[config.mk]
export PLATFORM = ihp-sg13g2
export DESIGN_NAME = rdmx_header_inserter
export DESIGN_NICKNAME = d
export VERILOG_FILES = /design/src/rtl/rdmx_header_inserter.sv
export SDC_FILE = /design/constraint.sdc
export NUM_CORES = 1
export LEC_CHECK = 0
export BUFFER_PORTS_ARGS = -buffer_cell sg13g2_buf_2
export CAP_MARGIN = 20
export CORE_AREA = 22 22 432 435
export CTS_CLUSTER_DIAMETER = 80
export DETAILED_ROUTE_END_ITERATION = 10
export DIE_AREA = 0 0 454 457
export PLACE_DENSITY_LB_ADDON = 0.05
export SLEW_MARGIN = 20
export SYNTH_ARGS = -nofsm -noshare
export SYNTH_HDL_FRONTEND = slang
export SYNTH_SLANG_ARGS = --single-unit
[constraint.sdc]
create_clock -name i_clk -period 8.21 [get_ports i_clk]
set_clock_uncertainty 0.15 [all_clocks]
set_input_delay 0.821 -clock i_clk [delete_from_list [all_inputs] [get_ports i_clk]]
set_output_delay 0.821 -clock i_clk [all_outputs]
set_load 0.01 [all_outputs]
[src/rtl/rdmx_header_inserter.sv]
// Prepends a header beat (target address, sequence number, magic) to every TLAST-delimited
// packet; payload beats pass through combinationally.
module rdmx_header_inserter #(
  parameter int unsigned DW = 512
) (
  input  logic              i_clk,
  input  logic              i_resetn,
  input  logic [63:0]       i_base_addr,
  input  logic [63:0]       i_window_bytes,
  input  logic [DW-1:0]     i_axis_in_tdata,
  input  logic [DW/8-1:0]   i_axis_in_tkeep,
  input  logic              i_axis_in_tlast,
  input  logic              i_axis_in_tvalid,
  output logic              o_axis_in_tready,
  output logic [DW-1:0]     o_axis_out_tdata,
  output logic [DW/8-1:0]   o_axis_out_tkeep,
  output logic              o_axis_out_tlast,
  output logic              o_axis_out_tvalid,
  input  logic              i_axis_out_tready,
  output logic [31:0]       o_packets_sent
);

  localparam int unsigned BPB = DW / 8;

  typedef enum logic {StHdr, StData} state_t;

  state_t        r_state, w_state_nxt;
  logic [63:0]   r_cur_addr;
  logic [31:0]   r_seq;
  logic [15:0]   r_beats;
  logic [31:0]   r_packets_sent;

  logic [DW-1:0] w_hdr;
  logic [63:0]   w_adv;
  logic [63:0]   w_next_addr;
  logic          w_wrap;
  logic          w_data_hs;
  logic          w_pkt_end;

  always_comb begin
    w_hdr          = '0;
    w_hdr[63:0]    = r_cur_addr;
    w_hdr[95:64]   = r_seq;
    w_hdr[111:96]  = 16'h5244;
  end

  // Address advances by whole beats, regardless of tkeep on the final beat.
  assign w_adv       = (64'(r_beats) + 64'd1) * 64'(BPB);
  assign w_next_addr = r_cur_addr + w_adv;
  assign w_wrap      = (i_window_bytes != 64'd0) &&
                       ((w_next_addr - i_base_addr) >= i_window_bytes);

  assign w_data_hs = (r_state == StData) && i_axis_in_tvalid && i_axis_out_tready;
  assign w_pkt_end = w_data_hs && i_axis_in_tlast;

  always_comb begin
    w_state_nxt       = r_state;
    o_axis_out_tdata  = w_hdr;
    o_axis_out_tkeep  = '1;
    o_axis_out_tlast  = 1'b0;
    o_axis_out_tvalid = 1'b0;
    o_axis_in_tready  = 1'b0;
    unique case (r_state)
      StHdr: begin
        // Header only goes out once a payload beat is already waiting upstream.
        o_axis_out_tvalid = i_axis_in_tvalid;
        if (i_axis_in_tvalid && i_axis_out_tready) w_state_nxt = StData;
      end
      StData: begin
        o_axis_out_tdata  = i_axis_in_tdata;
        o_axis_out_tkeep  = i_axis_in_tkeep;
        o_axis_out_tlast  = i_axis_in_tlast;
        o_axis_out_tvalid = i_axis_in_tvalid;
        o_axis_in_tready  = i_axis_out_tready;
        if (w_pkt_end) w_state_nxt = StHdr;
      end
      default: w_state_nxt = StHdr;
    endcase
    if (!i_resetn) begin
      o_axis_out_tvalid = 1'b0;
      o_axis_in_tready  = 1'b0;
    end
  end

  always_ff @(posedge i_clk) begin
    if (!i_resetn) begin
      r_state        <= StHdr;
      r_cur_addr     <= i_base_addr;
      r_seq          <= '0;
      r_beats        <= '0;
      r_packets_sent <= '0;
    end else begin
      r_state <= w_state_nxt;
      if (w_pkt_end) begin
        r_cur_addr     <= w_wrap ? i_base_addr : w_next_addr;
        r_seq          <= r_seq + 32'd1;
        r_packets_sent <= r_packets_sent + 32'd1;
        r_beats        <= '0;
      end else if (w_data_hs) begin
        r_beats <= r_beats + 16'd1;
      end
    end
  end

  assign o_packets_sent = r_packets_sent;

endmodule
=== Word-level counts from Yosys, hierarchy flattened ===
Cells that the tools add are included.

* Register bits after elaboration: 145
* Memories kept: 0
* Bits in read-only memories: 0
* Bits in writable memories: 0
* Output and inout port bits: 611
* Bits in latches: 0
* Word-level logic and storage cells: 34
* Bits of input ports: 709

* Equal/unequal tests: 1
* Shifts and indexed selects: 0
* Muxes and demuxes: 12
* Add/subtract/negate cells: 6
* $lt $le $gt $ge: 1
* Reductions and logical operators: 7
* Divide/modulo/power cells: 0
* Bitwise operators: 2
* Multiply operators: 0

{| class="wikitable"
|+ Operators with widths
! kind !! count
|-
| $mux 512 || 1
|-
| $mux 64 || 4
|-
| $add 32x1->32 const B || 2
|-
| $add 64x23->64 || 1
|-
| $ge 64x64->1 || 1
|-
| $reduce_bool 64->1 || 1
|-
| $sub 64x64->64 || 1
|-
| $add 16x1->17 const B || 1
|-
| $add 16x1->16 const B || 1
|-
| $mux 1 || 6
|-
| $logic_and 1x1->1 || 5
|-
| $ne 2x1->1 const B || 1
|-
| $not 1->1 || 2
|-
| $pmux 1 s2 || 1
|-
| $reduce_or 2->1 || 1
|}

=== Depth between registers and ports, before layout ===
Gate-level depths: netlist of run 1.

* Word-level depth: 8
* Mapped depth: 53
* Depth with buffers taken out: 35

=== Worst setup path before layout of run 1 ===
OpenSTA, ideal clock, no wires.

* Path type: in2reg
* Start: input port i_base_addr[0]
* End: register r_cur_addr[2]
* Setup slack: 2.417 ns
* Data required time: 7.943 ns
* Path buffers: 14
* Library setup time: 0.117 ns
* Arrival time: 5.526 ns
* Cell stages on the path: 48
* Cells stage by stage: buf_2 nand2b_1 a22oi_1 a221oi_1 buf_4 o21ai_1 nand2b_1 a221oi_1 buf_2 nor2_1 a22oi_1 buf_2 a221oi_1 buf_2 or4_1 buf_2 a21o_1 nand2_2 (+12 left out) o21ai_1 a22oi_1 a21o_1 buf_2 nor2_2 a21oi_1 o21ai_1 xnor2_1 or2_1 buf_1 nand2_1 nand2b_2 a21o_1 a21o_1 buf_8 buf_8 buf_8 mux2_1

* Cells in the longest elaborated chain, start to end: 6

{| class="wikitable"
|+ RTL lines
! what !! line !! text
|-
| start: declaration || 8 || <nowiki>input logic [63:0] i_base_addr,</nowiki>
|-
| $sub 64x64->64 || 51 || <nowiki>((w_next_addr - i_base_addr) >= i_window_bytes);</nowiki>
|-
| $ge 64x64->1 || 51 ||
|-
| $logic_and 1x1->1 || 50 || <nowiki>assign w_wrap = (i_window_bytes != 64'd0) &&</nowiki>
|-
| $mux 64 || 95 || <nowiki>r_cur_addr <= w_wrap ? i_base_addr : w_next_addr;</nowiki>
|-
| $mux 64 || 94 || <nowiki>if (w_pkt_end) begin</nowiki>
|-
| $mux 64 || 86 || <nowiki>if (!i_resetn) begin</nowiki>
|-
| end signal: assignment || 88 || <nowiki>r_cur_addr <= i_base_addr;</nowiki>
|-
| end signal: assignment || 95 ||
|-
| end: declaration || 28 || <nowiki>logic [63:0] r_cur_addr;</nowiki>
|}

No other way between the ends. The select of a mux whose other input is x is not followed.
A chain may end at the register's enable or synchronous reset.

=== Worst setup path after layout of run 1 ===
* Start: register r_beats[5]
* End: register r_cur_addr[22]

* Cells in the longest elaborated chain, start to end: 8

{| class="wikitable"
|+ RTL lines
! what !! line !! text
|-
| start: declaration || 30 || <nowiki>logic [15:0] r_beats;</nowiki>
|-
| start signal: assignment || 100 || <nowiki>r_beats <= r_beats + 16'd1;</nowiki>
|-
| $add 16x1->17 * || 48 || <nowiki>assign w_adv = (64'(r_beats) + 64'd1) * 64'(BPB);</nowiki>
|-
| $add 64x23->64 * || 49 || <nowiki>assign w_next_addr = r_cur_addr + w_adv;</nowiki>
|-
| $sub 64x64->64 || 51 ||
|-
| $ge 64x64->1 || 51 ||
|-
| $logic_and 1x1->1 || 50 ||
|-
| $mux 64 * || 95 ||
|-
| $mux 64 * || 94 ||
|-
| $mux 64 * || 86 ||
|}

Mark *: on every way between the ends. The rest lies on a longest branch, timed or not. The select of a mux whose other input is x is not followed.

==> results of run 1 <==
final timing paths:
kind | cells past startpoint | from | slack, ns | to
worst min register to register | 2 | r_seq[23]$_SDFFE_PN0P_ | 0.18 | r_seq[23]$_SDFFE_PN0P_
worst min-delay path | 2 | r_seq[23]$_SDFFE_PN0P_ | 0.18 | r_seq[23]$_SDFFE_PN0P_
worst max-delay path | 41 | r_beats[5]$_SDFFE_PP0P_ | 0.81 | r_cur_addr[22]$_DFFE_PP_
worst max register to register | 41 | r_beats[5]$_SDFFE_PP0P_ | 0.81 | r_cur_addr[22]$_DFFE_PP_
Yosys cell counts (74+ instances only):
| library cell | number |
|---|---|
| and2_1 | 506 |
| o21ai_1 | 338 |
| nor2_1 | 310 |
| nand2_1 | 289 |
| buf_1 | 254 |
| xnor2_1 | 200 |
| inv_1 | 175 |
| a21oi_1 | 173 |
| dfrbpq_1 | 145 |
| a221oi_1 | 117 |
| nand2b_1 | 116 |
| nand3_1 | 105 |
| buf_4 | 99 |
| nor3_1 | 94 |
| a21o_1 | 80 |
| a22oi_1 | 77 |
| xor2_1 | 75 |
| mux2_1 | 74 |
logic make-up (layout without fill, tap and decap cells):
kind of cell | after synthesis | after routing | share of synthesized area [%]
muxes | 74 | 74 | 3.09
and+or+nand+nor | 1824 | 1824 | 38.3
AOI/OAI and AO/OA | 802 | 802 | 19.4
other | 1 | 146 | 0.0167
DFF | 145 | 145 | 16.3
buffers and inverters | 643 | 1859 | 13.7
xor gates and xnor gates | 275 | 275 | 9.18
worst max-delay path: cells and delay by family (launching register included):
family / cells / cell delay (ns)
and+or+nand+nor: 9 / 1.69
buffers and inverters: 6 / 1.17
DFF: 1 / 0.23
AOI/OAI and AO/OA: 25 / 3.82
xor gates and xnor gates: 1 / 0.21
power breakdown:
part	internal (W)	switching [W]
clock	0.000869	0.000334
combinational	0.000653	0.00101
sequential	0.00102	0.0000564
total	0.00254	0.00140
area by class of cell:
class / count / area share [%]
tie cells: 145 / 1.88
multi-input cells: 2975 / 54.3
repair buffers: 1613 / 25.3
flip-flops and latches: 145 / 12.7
clock buffers: 49 / 3.97
diodes: 1 / 0.00972
inverters: 182 / 1.79
clock inverters: 15 / 0.146
per-stage QoR:
stage / hold slack (ns) / cells / instance area [µm²]
6_report: 0.177 / 5125 / 56000
4_1_cts: 0.181 / 5121 / 56000
3_5_place_dp: 0.172 / 5057 / 53700
5_1_grt: 0.200 / 5125 / 56000
3_3_place_gp: 0.175 / 5057 / 53700
2_1_floorplan: 0.157 / 3908 / 44500
flip-flops by register name (all words and copies together), names as in the netlist:
signal / count
r_cur_addr: 64
o_packets_sent: 32
r_seq: 32
r_beats: 16
r_state: 1
metal layers:
layer   vias to the layer above  GRT usage [%]  routed length (µm)
Metal4                       98           2.98               18500
Metal5                        -        0.00972                 193
Metal3                     1013           20.0               93400
Metal2                    14998           32.7              114000
Metal1                    15321              -                   -
timing repair:
| item | 4_1_cts | 5_1_grt |
|---|---|---|
| endpoints found under the setup margin | 0 | 35 |
| setup buffers | 0 | 3 |
| hold endpoints to repair | 0 | 0 |
==> run metrics, run 1 <==
status=finished with violations; failing checks=max-fanout violations; CP peak stage delay=0.48 ns; htree depth=5; Final Util=33.2%; VDD IR-drop max=0.00439 V; max-fanout violation count=1; Final ANT Viol Nets=0; Tmin final=7.40 ns; Overflow after GRT=0; max_cap viols=0; register area=7100 µm²; area grow syn2layout=28.9%; slew margin rel.=69.4%; YS warnings=1; Worst Hold Class=reg2reg; CTS tree=built; Worst-Skew Late Latency=0.30 ns; DR DRC count=0; Initial Util=25.7%; Worst path most repeated cell=o21ai_1; Arr. time, crit path=7.42 ns; Ports=1320; Worst Setup End Kind=register; DR vias/cell=6.13; Final setup viols=0; CTS clk-pin slew, worst paths=0.02 ns; Slew Viols, Final=0; initial antenna violation count=2; Worst setup SP type=register; share of the synthesized area in the top cell type=16.3%; Netlist cell types=41; final RePlAce weighted congestion=0.906; Pleak=7270 nW; WP data required=8.23 ns; number of hold violations in the final report=0; class of the most critical setup path=reg2reg; gr usage total=13.5%; Die Y=457 µm; fmax=135 MHz; vias in the first global route=30579; commonest non-fill, non-tap cell in the layout=buf_2; DIE AREA=207000 µm²; CTS buffer count=49; Most used DFF post-synth=dfrbpq_1; I/O Buffers=1319; Mapped Cells=3764; final wirelength=226 mm; core area=169000 µm²; P per Cell Area=70.5 nW/µm²; Placement Rows=109; slew of the pin with the lowest slew margin=0.768 ns; hold_buf cts=0; synthesized area per cell=11.5 µm²; Post-layout nets=5820; sum of negative setup slack=0 ns; Taps Inserted=0; post-DR wirelength/cell=44.2 µm; RSZ-0062 raised after global routing=false; Critical Path Slowest Stage Cell=a221oi_1; post-detail-place hpwl=204 mm; clock sink count=145; Cell Area, Synth=43500 µm²; most frequent cells in the layout=buf_2 (1328), and2_1 (506), o21ai_1 (338); sequential fraction of the synthesis area=16.3%; initial drt markers=2127; largest net degree at the start of global routing=17; setup ws final=0.806 ns; Setup Slack @ Placement=0.746 ns; clock root buffer=buf_16; Synth area leader=dfrbpq_1; Tot Pwr=0.00395 W; Gates resized, CTS repair=0; Tcrit/Tclk final=90.2%; synth top area cells=dfrbpq_1 (16%), and2_1 (11%), o21ai_1 (7.1%); deepest clock path buffer count=3; multi-input logic area=30400 µm²; Worst Path Max Fanout=8; share of cells above drive strength 1=28.1%; Yosys reg bits=145; first-pass GRT wire length=299 mm; First-pass DRT Iterations=4; DR vias=31430; die width=454 µm; # fillers=11825
No activity file was read; power rests on OpenSTA's default activity.
==> run 2: changes to the inputs <==
- CORE_AREA: 22 22 432 435 -> 22 22 428 431
- DIE_AREA: 0 0 454 457 -> 0 0 450 453
==> run metrics, run 2 (same netlist as run 1, synthesis figures left out) <==
VDD IR-drop max=0.00377 V; max-fanout violation count=1; Critical Path Slowest Stage Cell=a221oi_1; core area=166000 µm²; CTS clk-pin slew, worst paths=0.02 ns; R2R Path End=r_cur_addr[8]$_DFFE_PP_; Worst Setup End Kind=register; largest net degree at the start of global routing=17; Initial Util=26.3%; sw frac=35.5%; class of the most critical setup path=reg2reg; Final setup viols=0; Slew Viols, Final=0; clock power share=30.8%; final hold slack=0.179 ns; max_cap viols=0; Ports=1320; share of cells above drive strength 1=28.1%; # fillers=11685; Taps Inserted=0; sequential power share=27.2%; CP startpoint=r_beats[1]$_SDFFE_PP0P_; gr usage total=13.6%; Worst Path Max Fanout=8; reg2reg setup slack=0.82 ns; max reg flops=64; initial antenna violation count=4; Pint=0.00254 W; Worst Reg-to-Reg Cells=39; clock sink count=145; Placement Rows=108; I/O Buffers=1319; CP peak stage delay=0.46 ns; Comb power frac=42.0%; vias in the first global route=30476; DIE AREA=204000 µm²; initial drt markers=2202; Tmin final=7.39 ns; Worst Hold Class=reg2reg; Worst-Skew Late Latency=0.32 ns; Largest Register=r_cur_addr; CTS buffer count=49; Tcrit/Tclk final=90.0%; commonest non-fill, non-tap cell in the layout=buf_2; Post-layout nets=5825; RSZ-0062 raised after global routing=false; Worst path most repeated cell=o21ai_1; final RePlAce weighted congestion=0.847; Pleak=7040 nW; Arr. time, crit path=7.40 ns; sum of negative setup slack=0 ns; hold_buf cts=0; CTS tree=built; slew margin rel.=74.7%; P per Cell Area=70.5 nW/µm²; post-DR wirelength/cell=43.9 µm; clock root buffer=buf_16; first-pass GRT wire length=294 mm; die width=450 µm; DR vias/cell=6.17; htree depth=5; First-pass DRT Iterations=6; startpoint of the worst-slack reg-to-reg timing path=r_beats[1]$_SDFFE_PP0P_; WP data required=8.22 ns; Worst setup SP type=register; DR vias=31627; register area=7100 µm²; Final ANT Viol Nets=0; status=finished with violations; most frequent cells in the layout=buf_2 (1328), and2_1 (506), o21ai_1 (338); switching power=0.00140 W; Worst Setup EP=r_cur_addr[8]$_DFFE_PP_; failing checks=max-fanout violations; final wirelength=225 mm; Die Y=453 µm; DR DRC count=0; fmax=135 MHz; area grow syn2layout=28.9%; multi-input logic area=30400 µm²; Overflow after GRT=0; post-detail-place hpwl=203 mm; deepest clock path buffer count=3; slew of the pin with the lowest slew margin=0.634 ns; number of hold violations in the final report=0
==> run 2: per-stage QoR <==
step / util, % / worst slack, ns / instance area (µm²) / instances / total power, W
3_3_place_gp: 32.4 / 0.776 / 53700 / 5063 / 0.00274
2_1_floorplan: - / 2.42 / 44500 / 3908 / 0.00218
5_1_grt: 33.8 / 0.00312 / 56000 / 5130 / 0.00417
3_5_place_dp: 32.4 / 0.679 / 53700 / 5063 / 0.00273
4_1_cts: 33.8 / 0.718 / 56000 / 5127 / 0.00397
6_report: 33.8 / 0.822 / 56000 / 5130 / 0.00395
==> run 2: timing repair <==
item / CTS / global route
hold endpoints to repair: 0 / 0
gates resized for setup: 0 / 0
endpoints found under the setup margin: 0 / 32
setup buffers: 0 / 2
==> run 2: routing by layer <==
metal / GRT usage, % / vias to the layer above / wire [µm]
Metal5: 0.0116 / - / 456
Metal3: 20.0 / 1111 / 93200
Metal2: 33.3 / 15055 / 115000
Metal4: 2.60 / 136 / 16900
Metal1: - / 15325 / -
==> run 2: cell type report <==
type / count / area share (%)
multi-input combinational: 2975 / 54.2
inverter: 182 / 1.79
clock buffer: 49 / 3.97
timing repair buffer: 1618 / 25.3
tie: 145 / 1.88
antenna: 1 / 0.00971
sequential: 145 / 12.7
clock inverter: 15 / 0.146
==> run 2: how the worst min path moves through the flow <==
stage	startpoint	end	slack [ns]	depth (start not counted)
2_1_floorplan	r_seq[10]$_SDFFE_PN0P_	r_seq[10]$_SDFFE_PN0P_	0.16	2
3_3_place_gp	o_packets_sent[23]$_SDFFE_PN0P_	o_packets_sent[23]$_SDFFE_PN0P_	0.17	2
3_5_place_dp	o_packets_sent[20]$_SDFFE_PN0P_	o_packets_sent[20]$_SDFFE_PN0P_	0.17	2
4_1_cts	o_packets_sent[20]$_SDFFE_PN0P_	o_packets_sent[20]$_SDFFE_PN0P_	0.18	2
5_1_grt	o_packets_sent[31]$_SDFFE_PN0P_	o_packets_sent[31]$_SDFFE_PN0P_	0.20	2
6_report	o_packets_sent[20]$_SDFFE_PN0P_	o_packets_sent[20]$_SDFFE_PN0P_	0.18	2
==> run 2: worst max-delay path: cells and delay by family (launching register included) <==
family          cells  cell delay (ns)
compound gates     22             3.53
xor+xnor            1             0.30
buf+inv             6             1.13
flops               1             0.22
simple gates       10             1.86
==> run 2: power groups by stage <==
stage,clock network [W],registers (W),logic (W)
2_1_floorplan,0,0.00103,0.00115
4_1_cts,0.00123,0.00108,0.00166
6_report,0.00122,0.00108,0.00166
3_5_place_dp,0,0.00108,0.00165
5_1_grt,0.00127,0.00108,0.00182
3_3_place_gp,0,0.00108,0.00166
==> run 3: changes to the inputs <==
- CORE_AREA: 22 22 428 431 -> 22 22 429 432
- DIE_AREA: 0 0 450 453 -> 0 0 451 454
- PLACE_DENSITY: not set -> 0.56
- PLACE_DENSITY_LB_ADDON: 0.05 -> not set
==> run metrics, run 3 (same netlist as run 1, synthesis figures left out) <==
status=finished with violations; failing checks=max-fanout violations; startpoint of the worst-slack reg-to-reg timing path=r_beats[2]$_SDFFE_PP0P_; area grow syn2layout=28.6%; Post-layout nets=5804; Worst Hold End=r_state$_SDFF_PN0_; Initial Util=26.2%; # fillers=11566; fmax=132 MHz; gr usage total=13.9%; slew of the pin with the lowest slew margin=0.612 ns; I/O Buffers=1319; WP data required=8.22 ns; Largest Register=r_cur_addr; commonest non-fill, non-tap cell in the layout=buf_2; max reg flops=64; Comb power frac=41.9%; Tcrit/Tclk final=92.0%; initial antenna violation count=9; most frequent cells in the layout=buf_2 (1322), and2_1 (506), o21ai_1 (338); initial drt markers=2234; P per Cell Area=70.3 nW/µm²; multi-input logic area=30400 µm²; core area=166000 µm²; Cells after DPL=5044; DIE AREA=205000 µm²; CTS clk-pin slew, worst paths=0.02 ns; htree depth=5; sum of negative setup slack=0 ns; Overflow after GRT=0; DR DRC count=0; final RePlAce weighted congestion=0.804; Worst-Skew Late Latency=0.30 ns; Critical Path Slowest Stage Cell=or4_1; Placement Rows=108; DR vias/cell=6.23; First-pass DRT Iterations=5; R2R Path End=r_cur_addr[62]$_DFFE_PP_; Worst Path Max Fanout=8; slew margin rel.=75.6%; Final Non-Filler Cells=5110; Worst Reg-to-Reg Cells=41; Worst Hold Class=reg2reg; max_cap viols=0; max-fanout violation count=1; class of the most critical setup path=reg2reg; VDD IR-drop max=0.00220 V; sequential power share=27.3%; Slew Viols, Final=0; Taps Inserted=0; Pleak=7100 nW; Final ANT Viol Nets=0; Pint=0.00254 W; hold path depth=2; CTS buffer count=49; final wirelength=232 mm; post-CTS setup buffer count=0; Worst Path Buf+Inv=8; Ports=1320; sw frac=35.2%; post-detail-place hpwl=210 mm; deepest clock path buffer count=3; register area=7100 µm²; vias in the first global route=30585; CTS tree=built; crit-path leading delay family=compound AO/OA/AOI/OAI gates; Final setup viols=0; hold_buf cts=0; die width=451 µm; DR vias=31841; Worst Setup End Kind=register; post-DR wirelength/cell=45.3 µm; Hold Path Origin=r_state$_SDFF_PN0_; switching power=0.00138 W; CP peak stage delay=0.33 ns; RSZ-0062 raised after global routing=false; Arr. time, crit path=7.57 ns; Tmin final=7.56 ns; share of cells above drive strength 1=28.0%; Worst path most repeated cell=buf_1; number of hold violations in the final report=0; clock sink count=145; clock power share=30.9%; largest net degree at the start of global routing=17; Die Y=454 µm; reg2reg setup slack=0.65 ns; Worst setup SP type=register; Gates resized, CTS repair=0; first-pass GRT wire length=301 mm; clock root buffer=buf_16
## run 3: cell count changes in the layout (fill, tap and decap cells not counted)
cell       previous run  this run
antennanp             1         2
buf_4                 4         1
buf_1               286       273
buf_2              1328      1322
buf_8                 0         1
## run 3: power by group through the flow
stage	Sequential (W)	Combinational (W)	Clock (W)
finish	0.00107	0.00164	0.00121
global route	0.00108	0.00179	0.00126
CTS	0.00107	0.00163	0.00122
detailed placement	0.00108	0.00162	0
global placement	0.00108	0.00161	0
floorplan	0.00103	0.00115	0
## run 3: worst min-delay path, cell delays in order, from the launching register on
cell and delay, ns:
dfrbpq_1 0.21, a21oi_1 0.06, nor2_1 0.03
## run 3: worst max-delay path by stage
stage	cells past startpoint	endpoint	startpoint
final	41	r_cur_addr[62]$_DFFE_PP_	r_beats[2]$_SDFFE_PP0P_
after CTS	41	r_cur_addr[7]$_DFFE_PP_	r_beats[2]$_SDFFE_PP0P_
after detailed placement	41	r_cur_addr[7]$_DFFE_PP_	r_beats[2]$_SDFFE_PP0P_
after global placement	41	r_cur_addr[7]$_DFFE_PP_	r_beats[2]$_SDFFE_PP0P_
after floorplan	48	r_cur_addr[2]$_DFFE_PP_	i_base_addr[0]
after global routing	39	r_cur_addr[53]$_DFFE_PP_	r_beats[1]$_SDFFE_PP0P_
## run 3: area by class of cell
type	count	share of cell area (%)
clock buffers	49	3.98
clock inverters	15	0.146
tie cells	145	1.88
inverters	182	1.80
repair buffers	1597	25.1
diodes	2	0.0195
flip-flops and latches	145	12.7
multi-input cells	2975	54.4
## run 3: routing by layer
metal	vias up	share of wire, %	wire length (µm)	GRT usage, %
Metal5	-	0.26	598	0.107
Metal1	15265	-	-	-
Metal2	15214	50	115000	33.3
Metal3	1287	42	96400	20.4
Metal4	75	8.6	19900	3.27
## run 3: per-stage QoR
step	setup slack [ns]	power (W)	utilization, %	hold WS (ns)	instance area, µm²
6_report	0.654	0.00393	33.7	0.177	55900
5_1_grt	0.0663	0.00413	33.7	0.205	55900
4_1_cts	0.701	0.00391	33.7	0.189	55900
3_5_place_dp	0.714	0.00270	32.3	0.173	53600
3_3_place_gp	0.774	0.00268	32.3	0.172	53600
2_1_floorplan	2.42	0.00218	-	0.157	44500
